<file path="src/rtl/async_fifo_if.sv">
// Producer/consumer handshake and status bundle for the single-clock FIFO.
interface async_fifo_if #(
  parameter int unsigned WIDTH = 8
) ();
  logic             wr_en;
  logic             rd_en;
  logic [WIDTH-1:0] wdata;
  logic [WIDTH-1:0] rdata;
  logic             full;
  logic             empty;
  logic             overflow;
  logic             underflow;

  modport master (
    output wr_en, rd_en, wdata,
    input  rdata, full, empty, overflow, underflow
  );

  modport slave (
    input  wr_en, rd_en, wdata,
    output rdata, full, empty, overflow, underflow
  );
endinterface

</file>
<file path="src/rtl/async_fifo.sv">
// Single-clock FIFO with registered read data, full/empty status and
// one-cycle overflow/underflow pulses.
module async_fifo #(
  parameter int unsigned WIDTH     = 8,
  parameter int unsigned FIFO_SIZE = 16
) (
  input  logic        clk,
  input  logic        res,
  async_fifo_if.slave bus
);
  localparam int unsigned PTR_WIDTH = $clog2(FIFO_SIZE);
  localparam int unsigned CNT_W     = PTR_WIDTH + 1;

  logic [WIDTH-1:0] mem [FIFO_SIZE];
  logic [CNT_W-1:0] wptr;
  logic [CNT_W-1:0] rptr;
  logic [WIDTH-1:0] rdata_q;
  logic             overflow_q;
  logic             underflow_q;

  logic full_c;
  logic empty_c;
  logic wr_acc_c;
  logic rd_acc_c;

  // Extra pointer MSB tells a full ring apart from an empty one.
  assign empty_c  = (wptr == rptr);
  assign full_c   = (wptr[PTR_WIDTH] != rptr[PTR_WIDTH]) &&
                    (wptr[PTR_WIDTH-1:0] == rptr[PTR_WIDTH-1:0]);
  assign wr_acc_c = bus.wr_en && !full_c;
  assign rd_acc_c = bus.rd_en && !empty_c;

  // Storage is not reset; the pointers alone decide what is valid.
  always_ff @(posedge clk) begin
    if (wr_acc_c) begin
      mem[wptr[PTR_WIDTH-1:0]] <= bus.wdata;
    end
  end

  always_ff @(posedge clk or negedge res) begin
    if (!res) begin
      wptr        <= '0;
      rptr        <= '0;
      rdata_q     <= '0;
      overflow_q  <= 1'b0;
      underflow_q <= 1'b0;
    end else begin
      overflow_q  <= bus.wr_en && full_c;
      underflow_q <= bus.rd_en && empty_c;
      if (wr_acc_c) begin
        wptr <= wptr + CNT_W'(1);
      end
      if (rd_acc_c) begin
        rdata_q <= mem[rptr[PTR_WIDTH-1:0]];
        rptr    <= rptr + CNT_W'(1);
      end
    end
  end

  assign bus.rdata     = rdata_q;
  assign bus.full      = full_c;
  assign bus.empty     = empty_c;
  assign bus.overflow  = overflow_q;
  assign bus.underflow = underflow_q;
endmodule

</file>
<file path="src/flat_wrapper.sv">
// flat-port wrapper written by rule: the top's interface ports become plain ports
module async_fifo_flat 
#(
  parameter int unsigned WIDTH     = 8,
  parameter int unsigned FIFO_SIZE = 16
)
  (clk, res, bus_wr_en, bus_rd_en, bus_wdata, bus_rdata, bus_full, bus_empty, bus_overflow, bus_underflow);
  async_fifo_if #(.WIDTH(WIDTH)) bus_i ();
  input  logic clk;
  input  logic res;
  input wire logic [$bits(bus_i.wr_en)-1:0] bus_wr_en;
  input wire logic [$bits(bus_i.rd_en)-1:0] bus_rd_en;
  input wire logic [$bits(bus_i.wdata)-1:0] bus_wdata;
  output wire logic [$bits(bus_i.rdata)-1:0] bus_rdata;
  output wire logic [$bits(bus_i.full)-1:0] bus_full;
  output wire logic [$bits(bus_i.empty)-1:0] bus_empty;
  output wire logic [$bits(bus_i.overflow)-1:0] bus_overflow;
  output wire logic [$bits(bus_i.underflow)-1:0] bus_underflow;
  assign bus_i.wr_en = bus_wr_en;
  assign bus_i.rd_en = bus_rd_en;
  assign bus_i.wdata = bus_wdata;
  assign bus_rdata = bus_i.rdata;
  assign bus_full = bus_i.full;
  assign bus_empty = bus_i.empty;
  assign bus_overflow = bus_i.overflow;
  assign bus_underflow = bus_i.underflow;
  async_fifo #(.WIDTH(WIDTH), .FIFO_SIZE(FIFO_SIZE)) u_core (.clk(clk), .res(res), .bus(bus_i));
endmodule
</file>
<file path="config.mk">
export PLATFORM = asap7
export DESIGN_NAME = async_fifo_flat
export DESIGN_NICKNAME = d
export VERILOG_FILES = /design/src/rtl/async_fifo_if.sv /design/src/rtl/async_fifo.sv /design/src/flat_wrapper.sv
export SDC_FILE = /design/constraint.sdc
export NUM_CORES = 1
export LEC_CHECK = 0
export ABC_AREA = 1
export BUFFER_PORTS_ARGS = -buffer_cell BUFx3_ASAP7_75t_R
export CAP_MARGIN = 30
export CORE_ASPECT_RATIO = 0.75
export CORE_UTILIZATION = 55
export CORNER = TC
export CTS_CLUSTER_SIZE = 10
export DETAILED_ROUTE_END_ITERATION = 8
export GPL_ROUTABILITY_DRIVEN = 1
export GPL_TIMING_DRIVEN = 0
export PLACE_DENSITY = 0.84
export SLEW_MARGIN = 20
export SYNTH_ARGS = -nofsm -noshare
export SYNTH_HDL_FRONTEND = slang
export SYNTH_SLANG_ARGS = --single-unit
</file>
<file path="constraint.sdc">
# times in ps, capacitances in fF
create_clock -name clk -period 290 [get_ports clk]
set_input_delay 72.5 -clock clk [delete_from_list [all_inputs] [get_ports clk]]
set_output_delay 72.5 -clock clk [all_outputs]
set_load 0.5 [all_outputs]
</file>
<file path="asap7_excerpts/config.mk">
# Some lines of asap7/config.mk
# The design's config.mk overrides what is set with ?=.
export DONT_USE_CELLS          = *x1p*_ASAP7* *xp*_ASAP7*
export DONT_USE_CELLS          += SDF* ICG*
export MIN_ROUTING_LAYER       ?= M2
export MIN_CLK_ROUTING_LAYER   ?= M4
export MAX_ROUTING_LAYER       ?= M7
</file>
<file path="asap7_excerpts/tech.lef">
# Some lines of asap7/lef/asap7_tech_1x_201209.lef
LAYER M2
  TYPE ROUTING ;
  DIRECTION HORIZONTAL ;
  WIDTH 0.018 ;
  PITCH 0.045 0.036 ;
END M2
LAYER M3
  TYPE ROUTING ;
  DIRECTION VERTICAL ;
  PITCH 0.036 ;
  WIDTH 0.018 ;
END M3
LAYER M4
  TYPE ROUTING ;
  DIRECTION HORIZONTAL ;
  PITCH 0.048 ;
  WIDTH 0.024 ;
END M4
LAYER M5
  TYPE ROUTING ;
  DIRECTION VERTICAL ;
  PITCH 0.048 ;
  WIDTH 0.024 ;
END M5
LAYER M6
  TYPE ROUTING ;
  DIRECTION HORIZONTAL ;
  PITCH 0.064 ;
  WIDTH 0.032 ;
END M6
LAYER M7
  TYPE ROUTING ;
  DIRECTION VERTICAL ;
  PITCH 0.064 ;
  WIDTH 0.032 ;
  TYPE ROUTING ;
  DIRECTION VERTICAL ;
END M7
# Some lines of asap7/lef/asap7sc7p5t_28_R_1x_220121a.lef
SITE asap7sc7p5t
  CLASS CORE ;
  SIZE 0.054 BY 0.270 ;
END asap7sc7p5t
</file>
<file path="asap7_excerpts/setRC.tcl">
# Some lines of asap7/setRC.tcl
# Resistance in kohm and capacitance in fF, per um of wire. Final timing uses extracted values instead.
set_layer_rc -layer M2 -resistance 4.62311E-02 -capacitance 1.84542E-01
set_layer_rc -layer M3 -resistance 3.63251E-02 -capacitance 1.53955E-01
set_layer_rc -layer M4 -resistance 2.03083E-02 -capacitance 1.89434E-01
set_layer_rc -layer M5 -resistance 1.93005E-02 -capacitance 1.71593E-01
set_layer_rc -layer M6 -resistance 1.18619E-02 -capacitance 1.76146E-01
set_layer_rc -layer M7 -resistance 1.25311E-02 -capacitance 1.47030E-01
set_wire_rc -signal -resistance 3.23151E-02 -capacitance 1.73323E-01
set_wire_rc -clock -resistance 5.13971E-02 -capacitance 1.44549E-01
</file>
<file path="asap7_excerpts/cells.lib">
/* Parts of the Liberty data used for synthesis and timing (excerpt, values as in the source).
   Cells: for some kinds of gate, the type with the most total area after synthesis. It also covers
   part of the worst setup path after synthesis. Delay tables are given for some arcs of that path,
   cut to the rows and columns near its slews and loads. Where several tables fit an arc's edges,
   the slowest sets its delay; tables that set no delay on this path are left out. Units and nominal
   conditions, the same in each file, are given once. Everything else is left out. */
/* asap7/lib/NLDM/asap7sc7p5t_AO_RVT_TT_nldm_211120.lib.gz */
library (asap7sc7p5t_AO_RVT_TT_nldm_211120) {
  delay_model : table_lookup;
  capacitive_load_unit (1,ff);
  leakage_power_unit : "1pW";
  time_unit : "1ps";
  voltage_unit : "1V";
  nom_temperature : 25;
  nom_voltage : 0.7;
  operating_conditions (PVT_0P7V_25C) {
    process : 1;
    temperature : 25;
    voltage : 0.7;
  }
  lu_table_template (delay_template_7x7_x1) {
    variable_1 : input_net_transition;
    variable_2 : total_output_net_capacitance;
  }
  cell (AOI21x1_ASAP7_75t_R) {
    area : 0.11664;
    pin (Y) {
      direction : output;
      function : "(!A1 * !B) + (!A2 * !B)";
      timing () {
        related_pin : "A2";
        timing_sense : negative_unate;
        timing_type : combinational;
        cell_rise (delay_template_7x7_x1) {
          index_1 ("10, 20");
          index_2 ("5.76, 11.52");
          values ( \
            "31.2791, 53.5571", \
            "33.9947, 56.2696" \
          );
        }
      }
    }
    pin (A1) {
      direction : input;
      capacitance : 1.11252;
    }
    pin (A2) {
      direction : input;
      capacitance : 0.963289;
    }
    pin (B) {
      direction : input;
      capacitance : 1.13437;
    }
  }
}
/* asap7/lib/NLDM/asap7sc7p5t_INVBUF_RVT_TT_nldm_220122.lib.gz */
library (asap7sc7p5t_INVBUF_RVT_TT_nldm_211120) {
  lu_table_template (delay_template_7x7_x1) {
    variable_1 : input_net_transition;
    variable_2 : total_output_net_capacitance;
  }
  cell (BUFx6f_ASAP7_75t_R) {
    area : 0.1458;
    pin (Y) {
      direction : output;
      function : "A";
      timing () {
        related_pin : "A";
        timing_sense : positive_unate;
        timing_type : combinational;
        cell_rise (delay_template_7x7_x1) {
          index_1 ("20, 40, 80");
          index_2 ("5.76, 11.52");
          values ( \
            "22.1322, 26.3731", \
            "27.1907, 31.4782", \
            "34.1041, 38.4662" \
          );
        }
      }
    }
    pin (A) {
      direction : input;
      capacitance : 1.20287;
    }
  }
  cell (INVx1_ASAP7_75t_R) {
    area : 0.04374;
    leakage_power () {
      value : 51.1588;
    }
    pin (Y) {
      direction : output;
      function : "!A";
    }
    pin (A) {
      direction : input;
      capacitance : 0.619928;
    }
  }
}
/* asap7/lib/NLDM/asap7sc7p5t_OA_RVT_TT_nldm_211120.lib.gz */
library (asap7sc7p5t_OA_RVT_TT_nldm_211120) {
  cell (OAI21x1_ASAP7_75t_R) {
    area : 0.11664;
    leakage_power () {
      value : 140.085;
    }
    pin (Y) {
      direction : output;
      function : "(!A1 * !A2) + (!B)";
    }
    pin (A1) {
      direction : input;
      capacitance : 1.1124;
    }
    pin (A2) {
      direction : input;
      capacitance : 0.952497;
    }
    pin (B) {
      direction : input;
      capacitance : 1.25069;
    }
  }
}
/* asap7/lib/NLDM/asap7sc7p5t_SEQ_RVT_TT_nldm_220123.lib */
library (asap7sc7p5t_SEQ_RVT_TT_nldm_220123) {
  lu_table_template (delay_template_7x7) {
    variable_1 : input_net_transition;
    variable_2 : total_output_net_capacitance;
  }
  cell (DFFASRHQNx1_ASAP7_75t_R) {
    area : 0.37908;
    pin (QN) {
      direction : output;
      function : "IQN";
      timing () {
        related_pin : "CLK";
        timing_sense : non_unate;
        timing_type : rising_edge;
        cell_rise (delay_template_7x7) {
          index_1 ("5, 10");
          index_2 ("0.72, 1.44");
          values ( \
            "51.286, 56.4726", \
            "53.0107, 58.1956" \
          );
        }
      }
    }
    pin (CLK) {
      direction : input;
      capacitance : 0.462899;
    }
    pin (D) {
      direction : input;
      capacitance : 0.561679;
    }
    pin (RESETN) {
      direction : input;
      capacitance : 0.73979;
    }
    pin (SETN) {
      direction : input;
      capacitance : 1.07945;
    }
    ff (IQN,IQNN) {
      clear : "!SETN";
      clocked_on : "CLK";
      next_state : "!D";
      preset : "!RESETN";
    }
  }
  cell (DFFHQNx1_ASAP7_75t_R) {
    area : 0.2916;
    leakage_power () {
      value : 229.737;
    }
    pin (QN) {
      direction : output;
      function : "IQN";
    }
    pin (CLK) {
      direction : input;
      capacitance : 0.474736;
    }
    pin (D) {
      direction : input;
      capacitance : 0.558822;
    }
    ff (IQN,IQNN) {
      clocked_on : "CLK";
      next_state : "!D";
    }
  }
}
/* asap7/lib/NLDM/asap7sc7p5t_SIMPLE_RVT_TT_nldm_211120.lib.gz */
library (asap7sc7p5t_SIMPLE_RVT_TT_nldm_211120) {
  lu_table_template (delay_template_7x7_x1) {
    variable_1 : input_net_transition;
    variable_2 : total_output_net_capacitance;
  }
  cell (NAND2x1_ASAP7_75t_R) {
    area : 0.08748;
    leakage_power () {
      value : 91.2355;
    }
    pin (Y) {
      direction : output;
      function : "(!A) + (!B)";
    }
    pin (A) {
      direction : input;
      capacitance : 0.990183;
    }
    pin (B) {
      direction : input;
      capacitance : 0.990331;
    }
  }
  cell (NAND2x2_ASAP7_75t_R) {
    area : 0.1458;
    pin (Y) {
      direction : output;
      function : "(!A) + (!B)";
      timing () {
        related_pin : "B";
        timing_sense : negative_unate;
        timing_type : combinational;
        cell_fall (delay_template_7x7_x1) {
          index_1 ("40, 80, 160, 320");
          index_2 ("2.88, 5.76, 11.52");
          values ( \
            "17.0663, 23.338, 32.9277", \
            "21.5632, 30.1308, 43.3229", \
            "26.8865, 38.7054, 56.6255", \
            "32.0302, 47.9906, 72.6383" \
          );
        }
      }
    }
    pin (A) {
      direction : input;
      capacitance : 1.92205;
    }
    pin (B) {
      direction : input;
      capacitance : 2.03952;
    }
  }
  cell (NOR2x2_ASAP7_75t_R) {
    area : 0.1458;
    pin (Y) {
      direction : output;
      function : "(!A * !B)";
      timing () {
        related_pin : "A";
        timing_sense : negative_unate;
        timing_type : combinational;
        cell_fall (delay_template_7x7_x1) {
          index_1 ("10, 20, 40, 80");
          index_2 ("2.88, 5.76, 11.52");
          values ( \
            "12.9059, 17.7242, 27.2258", \
            "16.426, 21.2654, 30.7164", \
            "21.9103, 27.9938, 37.7915", \
            "29.2631, 37.7358, 50.7992" \
          );
        }
      }
    }
    pin (A) {
      direction : input;
      capacitance : 1.93079;
    }
    pin (B) {
      direction : input;
      capacitance : 2.05083;
    }
  }
  cell (XNOR2x2_ASAP7_75t_R) {
    area : 0.16038;
    pin (Y) {
      direction : output;
      function : "(A * B) + (!A * !B)";
      timing () {
        related_pin : "A";
        timing_sense : negative_unate;
        timing_type : combinational;
        when : "!B";
        cell_fall (delay_template_7x7_x1) {
          index_1 ("10, 20, 40");
          index_2 ("1.44, 2.88");
          values ( \
            "35.4331, 39.0641", \
            "38.5392, 42.1549", \
            "43.2003, 46.8208" \
          );
        }
      }
    }
    pin (A) {
      direction : input;
      capacitance : 0.972655;
    }
    pin (B) {
      direction : input;
      capacitance : 0.940348;
    }
  }
}
</file>
### After elaboration in Yosys (flattened, before gate mapping)

Memories as Yosys holds them, arrays and structs flattened. A register that Yosys moved wholly into a read port is not among the register bits.
Index checks and enable logic that the tools add are counted.
W data, S select, Z words.

* add/sub/neg operators: 2
* equal/unequal tests: 3
* muxes and demuxes: 2
* reductions and logical operators: 8

Operator list (count)
* $add A5 B1 Y5 const B: 2
* $eq A5 B5 Y1: 1
* $logic_and A1 B1 Y1: 5
* $eq A4 B4 Y1: 1
* $logic_not A1 Y1: 3
* $mux W1: 2
* $ne A1 B1 Y1: 1

* register bits after elaboration: 12
* bits in writable memories: 128
* input port bits: 12
* output and inout port bits: 12
* word-level logic and storage cells: 20
* memories: 1

Memories
* u_core.mem: depth 16, width 8, rd ports 1, clocked after Yosys merged registers in 1, wr ports 1, line async_fifo.sv:14 `logic [WIDTH-1:0] mem [FIFO_SIZE];`

### Logic depth before layout (Yosys ltp)

* depth in word-level cells: 6
* mapped depth: 10
* mapped depth without buffers: 8

### Worst setup path before layout

OpenSTA, ideal clock, no wires.

* path type: reg2reg
* start: register u_core.rptr[2]
* end: register u_core.wptr[4]
* setup time: 19.0 ps
* arrival: 285.2 ps
* required time: 271.0 ps
* slack: -14.2 ps
* cell stages (with the launch flop): 8
* buffers on the path: 1
* period minus slack after synthesis: 304.2 ps
* cells stage by stage: DFFASRHQNx1 -> BUFx6f -> XNOR2x2 -> NAND2x1 -> NOR2x2 -> AOI21x1 -> NAND2x2 -> XOR2x2

* longest elaborated chain between the ends: 4

Ends and longest elaborated chain
* start: declaration: line async_fifo.sv:16 `logic [CNT_W-1:0] rptr;`
* start signal: assignment: line async_fifo.sv:55 `rptr <= rptr + CNT_W'(1);`
* $eq A4 B4 Y1: line async_fifo.sv:29 `(wptr[PTR_WIDTH-1:0] == rptr[PTR_WIDTH-1:0]);`
* $logic_and A1 B1 Y1: line async_fifo.sv:28 `assign full_c = (wptr[PTR_WIDTH] != rptr[PTR_WIDTH]) &&`
* $logic_not A1 Y1: line async_fifo.sv:30 `assign wr_acc_c = bus.wr_en && !full_c;`
* $logic_and A1 B1 Y1: line async_fifo.sv:30
* end signal: assignment: line async_fifo.sv:51 `wptr <= wptr + CNT_W'(1);`
* end: declaration: line async_fifo.sv:15 `logic [CNT_W-1:0] wptr;`

Every way passes these cells.
A chain may end at the register's enable or synchronous reset.

### Worst setup path in the final report

* start: register u_core.wptr[0]
* end: output bus_empty

* longest elaborated chain between the ends: 1

Ends and longest elaborated chain
* $eq A5 B5 Y1: line async_fifo.sv:27 `assign empty_c = (wptr == rptr);`
* end: declaration: line flat_wrapper.sv:16 `output wire logic [$bits(bus_i.empty)-1:0] bus_empty;`

Every way passes these cells.

### Use of the excerpt's cells after synthesis

Cells by type
* DFFHQNx1: count 128, area of all instances 37.325 um^2
* OAI21x1: count 292, area of all instances 34.059 um^2
* INVx1: count 176, area of all instances 7.698 um^2
* DFFASRHQNx1: count 20, area of all instances 7.582 um^2
* NAND2x1: count 57, area of all instances 4.986 um^2
* AOI21x1: count 42, area of all instances 4.899 um^2
* NAND2x2: count 9, area of all instances 1.312 um^2
* XNOR2x2: count 4, area of all instances 0.642 um^2
* BUFx6f: count 1, area of all instances 0.146 um^2
* NOR2x2: count 1, area of all instances 0.146 um^2
* other types (17): count 201, area of all instances 19.741 um^2
* total: count 931, area of all instances 118.535 um^2

### Worst setup path after synthesis, arc by arc

OpenSTA, ideal clock, no wires.

* path type: reg2reg
* clock arrival at the launching flip-flop: 0.0 ps

Arc by arc
* DFFASRHQNx1: pins CLK->QN, edges rise->rise, input slew 0.0 ps, load 1.20 fF, arc delay 53.0 ps
* BUFx6f: pins A->Y, edges rise->rise, input slew 23.9 ps, load 9.72 fF, arc delay 26.0 ps
* XNOR2x2: pins A->Y, edges rise->fall, input slew 18.7 ps, load 0.99 fF, arc delay 37.0 ps
* NAND2x1: pins B->Y, edges fall->rise, input slew 10.5 ps, load 1.86 fF, arc delay 15.1 ps
* NOR2x2: pins A->Y, edges rise->fall, input slew 23.2 ps, load 3.13 fF, arc delay 17.8 ps
* AOI21x1: pins A2->Y, edges fall->rise, input slew 18.9 ps, load 11.30 fF, arc delay 55.1 ps
* NAND2x2: pins B->Y, edges rise->fall, input slew 102.3 ps, load 8.54 fF, arc delay 39.5 ps
* XOR2x2: pins A->Y, edges fall->rise, input slew 49.1 ps, load 0.56 fF, arc delay 41.6 ps

* arrival: 285.2 ps
* required time: 271.0 ps
* slack: -14.2 ps

==> results.md <==
- Outcome: complete, but fails checks
- Failing checks: negative setup slack
- Min-delay worst type: in -> reg
- IO Pins: 24
- Seq. cell area: between 40 and 50 sq um
- Rows: between 40 and 50
- Avg Cell Area, Syn: approximately 0.13 sq um
- Synth Flop Type: DFFHQNx1
- Leak: ~120 nW
- Max_cap viols: 0
- RD Place Congestion: 0.597
- Relative slew slack: 0.612
- Endpoint of the worst-slack reg-to-reg timing path: u_core.rptr[0]
- Most common cell after layout, fill and taps aside: OAI21x1
- Drt wl/cell: 2.60 um
- Clk sinks: roughly 150
- Via/cell ratio: between 7 and 8
- Yosys warnings: 1
- WS Path Type: reg -> out
- Drt initial violations: approximately 170
- Final Cycle Share: 1.21
- Setup TNS: -3770 ps
- CTS tree: built
- Post-synthesis cell type count: 27
- Final hold vios: 0
- Initial core utilization: 0.565
- Ant diodes: 0
- Global-route wire length before repair: 4.38 mm
- Max-slew violations: 0
- Maximum clock path buffer count: 2
- RR Startpoint: u_core.wptr[0]
- Seq cells post-synth: 148
- Clock Skew: roughly 5.7 ps
- Die Span X: roughly 19 um
- Crit. End Element: output port
- Fillers: a little under 900
- Worst R2R Setup Slack: -38 ps
- RSZ-0062 raised after global routing: true
- Global route total overflow: 0
- Kind of start point of the critical path: flip-flop
- Largest net degree at the start of global routing: 21
- Dpl hpwl: 1.89 mm
- Die height: about 15 um
- Post-DRT Antenna Nets: 0
- Slowest Stage Delay on Critical Path: ~64 ps
- Number of global-route vias before repair: around 7700
- Total track usage: 0.131
- Vias post-DR: ~9000
- FMAX: ~2800 MHz
- WP data arrival: 279 ps
- Setup ws final: -61.9 ps
- Share of the yosys chip area belonging to registers: 0.379
- Actual slew at the worst max-slew pin: 124 ps
- Share of layout cells above drive strength 1: 0.231
- # DRC: 0
- Launch point of the worst hold path: bus_wr_en
- Fin crit period: between 300 and 400 ps
- Buffers on Ports: 23
- Most frequent cells in the layout: OAI21x1, INVx1, DFFHQNx1
- Reg2Reg Depth: 11
- CP max FO: 2
- Die footprint: 279 sq um
- Area of the multi-input gates: between 60 and 70 sq um
- Synthesized area: 119 sq um
- Share of synthesized registers carrying an async set or reset: 0.135
- Slowest-stage cell, CP: DFFASRHQNx1
- WHS: ~4.7 ps
- CTS H-tree depth: 4
- Max rail drop VDD: 0.00799 V
- Timing endpoint of the critical path: bus_empty
- Critical path, cell by cell: BUFx3 > XNOR2x2 > NAND2x2 > NOR2x2 > NAND2x1 > INVx1 > BUFx3
- Worst Setup SP: u_core.wptr[0]
- Cell with the most instances on the worst path: BUFx3
- Drt first pass iters: 4
- Mapped Cells: about 930
- Core ar.: between 200 and 250 sq um
- Synth-to-layout area growth: 21.1%
- Final #Nets: 1060
- Worst-path clk slew: 16 ps
- TritonCTS buffer count: 17
- Power Density: between 20000 and 30000 nW/um^2
- Worst endpoint required time: 218 ps
- Clk root buf: BUFx4
- Final setup violation count: about 150
- Routed WL: approximately 3.0 mm
- Worst skew pair latency: approximately 87 ps
-- sequential cells by signal (all words and copies together) (netlist names) --
register,flops
u_core.mem,128
u_core.bus.rdata,8
u_core.wptr,5
u_core.bus.overflow,1
u_core.bus.underflow,1
u_core.rptr,5
-- synthesized netlist by cell type, types with 2 or more instances --
cell type / count / area (sq um)
AOI22x1: 16 / 2.33
XNOR2x2: 4 / 0.642
AOI21x1: 42 / 4.90
NOR3x1: 2 / 0.321
NAND2x2: 9 / 1.31
NAND2x1: 57 / 4.99
XOR2x2: 12 / 1.92
BUFx3: 13 / 1.14
AND2x2: 21 / 1.84
DFFHQNx1: 128 / 37.3
NAND3x1: 2 / 0.321
BUFx2: 36 / 2.62
OAI21x1: 292 / 34.1
OA21x2: 13 / 1.33
NOR2x1: 49 / 4.29
AOI211x1: 3 / 0.525
DFFASRHQNx1: 20 / 7.58
AND3x1: 6 / 0.525
INVx1: 176 / 7.70
AO21x1: 23 / 2.01
-- area by class of cell --
class	count	area share
Tap cell	92	0.0187
Inverter	177	0.0549
Sequential cell	148	0.313
Tie cell	20	0.00610
Multi-Input combinational cell	553	0.437
Clock inverter	7	0.00427
Clock buffer	24	0.0374
Timing Repair Buffer	83	0.0804
Buffer	48	0.0481
-- cells by family after synthesis --
kind of cell,count (synthesis),share of synthesized area
compound gates,389,0.381
xor+xnor,16,0.0216
buf+inv,229,0.102
flops,148,0.379
other cells,1,0.000369
simple gates,148,0.117
-- repair_timing --
item	in CTS	in global routing
hold buffers	1	2
setup endpoints to repair	146	148
pin swaps	12	7
setup buffers	35	12
hold endpoints to repair	20	4
resized for setup	134	44
cloned	15	2
-- critical path: cells and delay by family (launching register included) --
kind                      cells  cell delay, ps
DFF                           1              64
xor gates and xnor gates      1              37
buffers and inverters         3              51
and+or+nand+nor               3              40
-- routing by layer --
| layer | global-route usage | up-vias | wire [um] | part of all wire |
|---|---|---|---|---|
| M1 | - | 3205 | - | - |
| M2 | 0.315 | 4860 | 1020 | 0.34 |
| M3 | 0.251 | 711 | 1410 | 0.47 |
| M4 | 0.0528 | 53 | 513 | 0.17 |
| M5 | 0.0199 | 4 | 46 | 0.015 |
| M6 | 0 | 0 | 1 | 0.00033 |
| M7 | 0 | - | 0 | 0 |
-- per-stage QoR --
stage,worst slack (ps),area (sq um),power [mW],std cells,util
6_report,-61.9,144,4.06,1152,0.684
5_1_grt,-73.0,144,4.17,1152,0.684
4_1_cts,-56.2,141,3.96,1146,0.673
3_5_place_dp,-49.5,124,3.03,1065,0.591
3_3_place_gp,-46.7,124,3.01,1065,0.591
2_1_floorplan,-10.6,119,2.76,950,-
-- worst min-delay path by stage --
stage / slack [ps] / to / cells past startpoint
2_1_floorplan: 51 / u_core.bus.overflow / 0
5_1_grt: 0.3 / u_core.bus.overflow / 2
4_1_cts: 2 / u_core.bus.underflow / 2
3_5_place_dp: 61 / u_core.mem[8][6] / 3
3_3_place_gp: 60 / u_core.mem[8][6] / 3
6_report: 5 / u_core.bus.overflow / 2
-- power breakdown --
| part | switching [mW] | internal (mW) | leakage [nW] |
|---|---|---|---|
| combinational | 1.33 | 0.896 | 82.1 |
| sequential | 0.102 | 1.08 | 32.5 |
| clock | 0.253 | 0.402 | 8.88 |
Power figures use the tool's default switching activity.
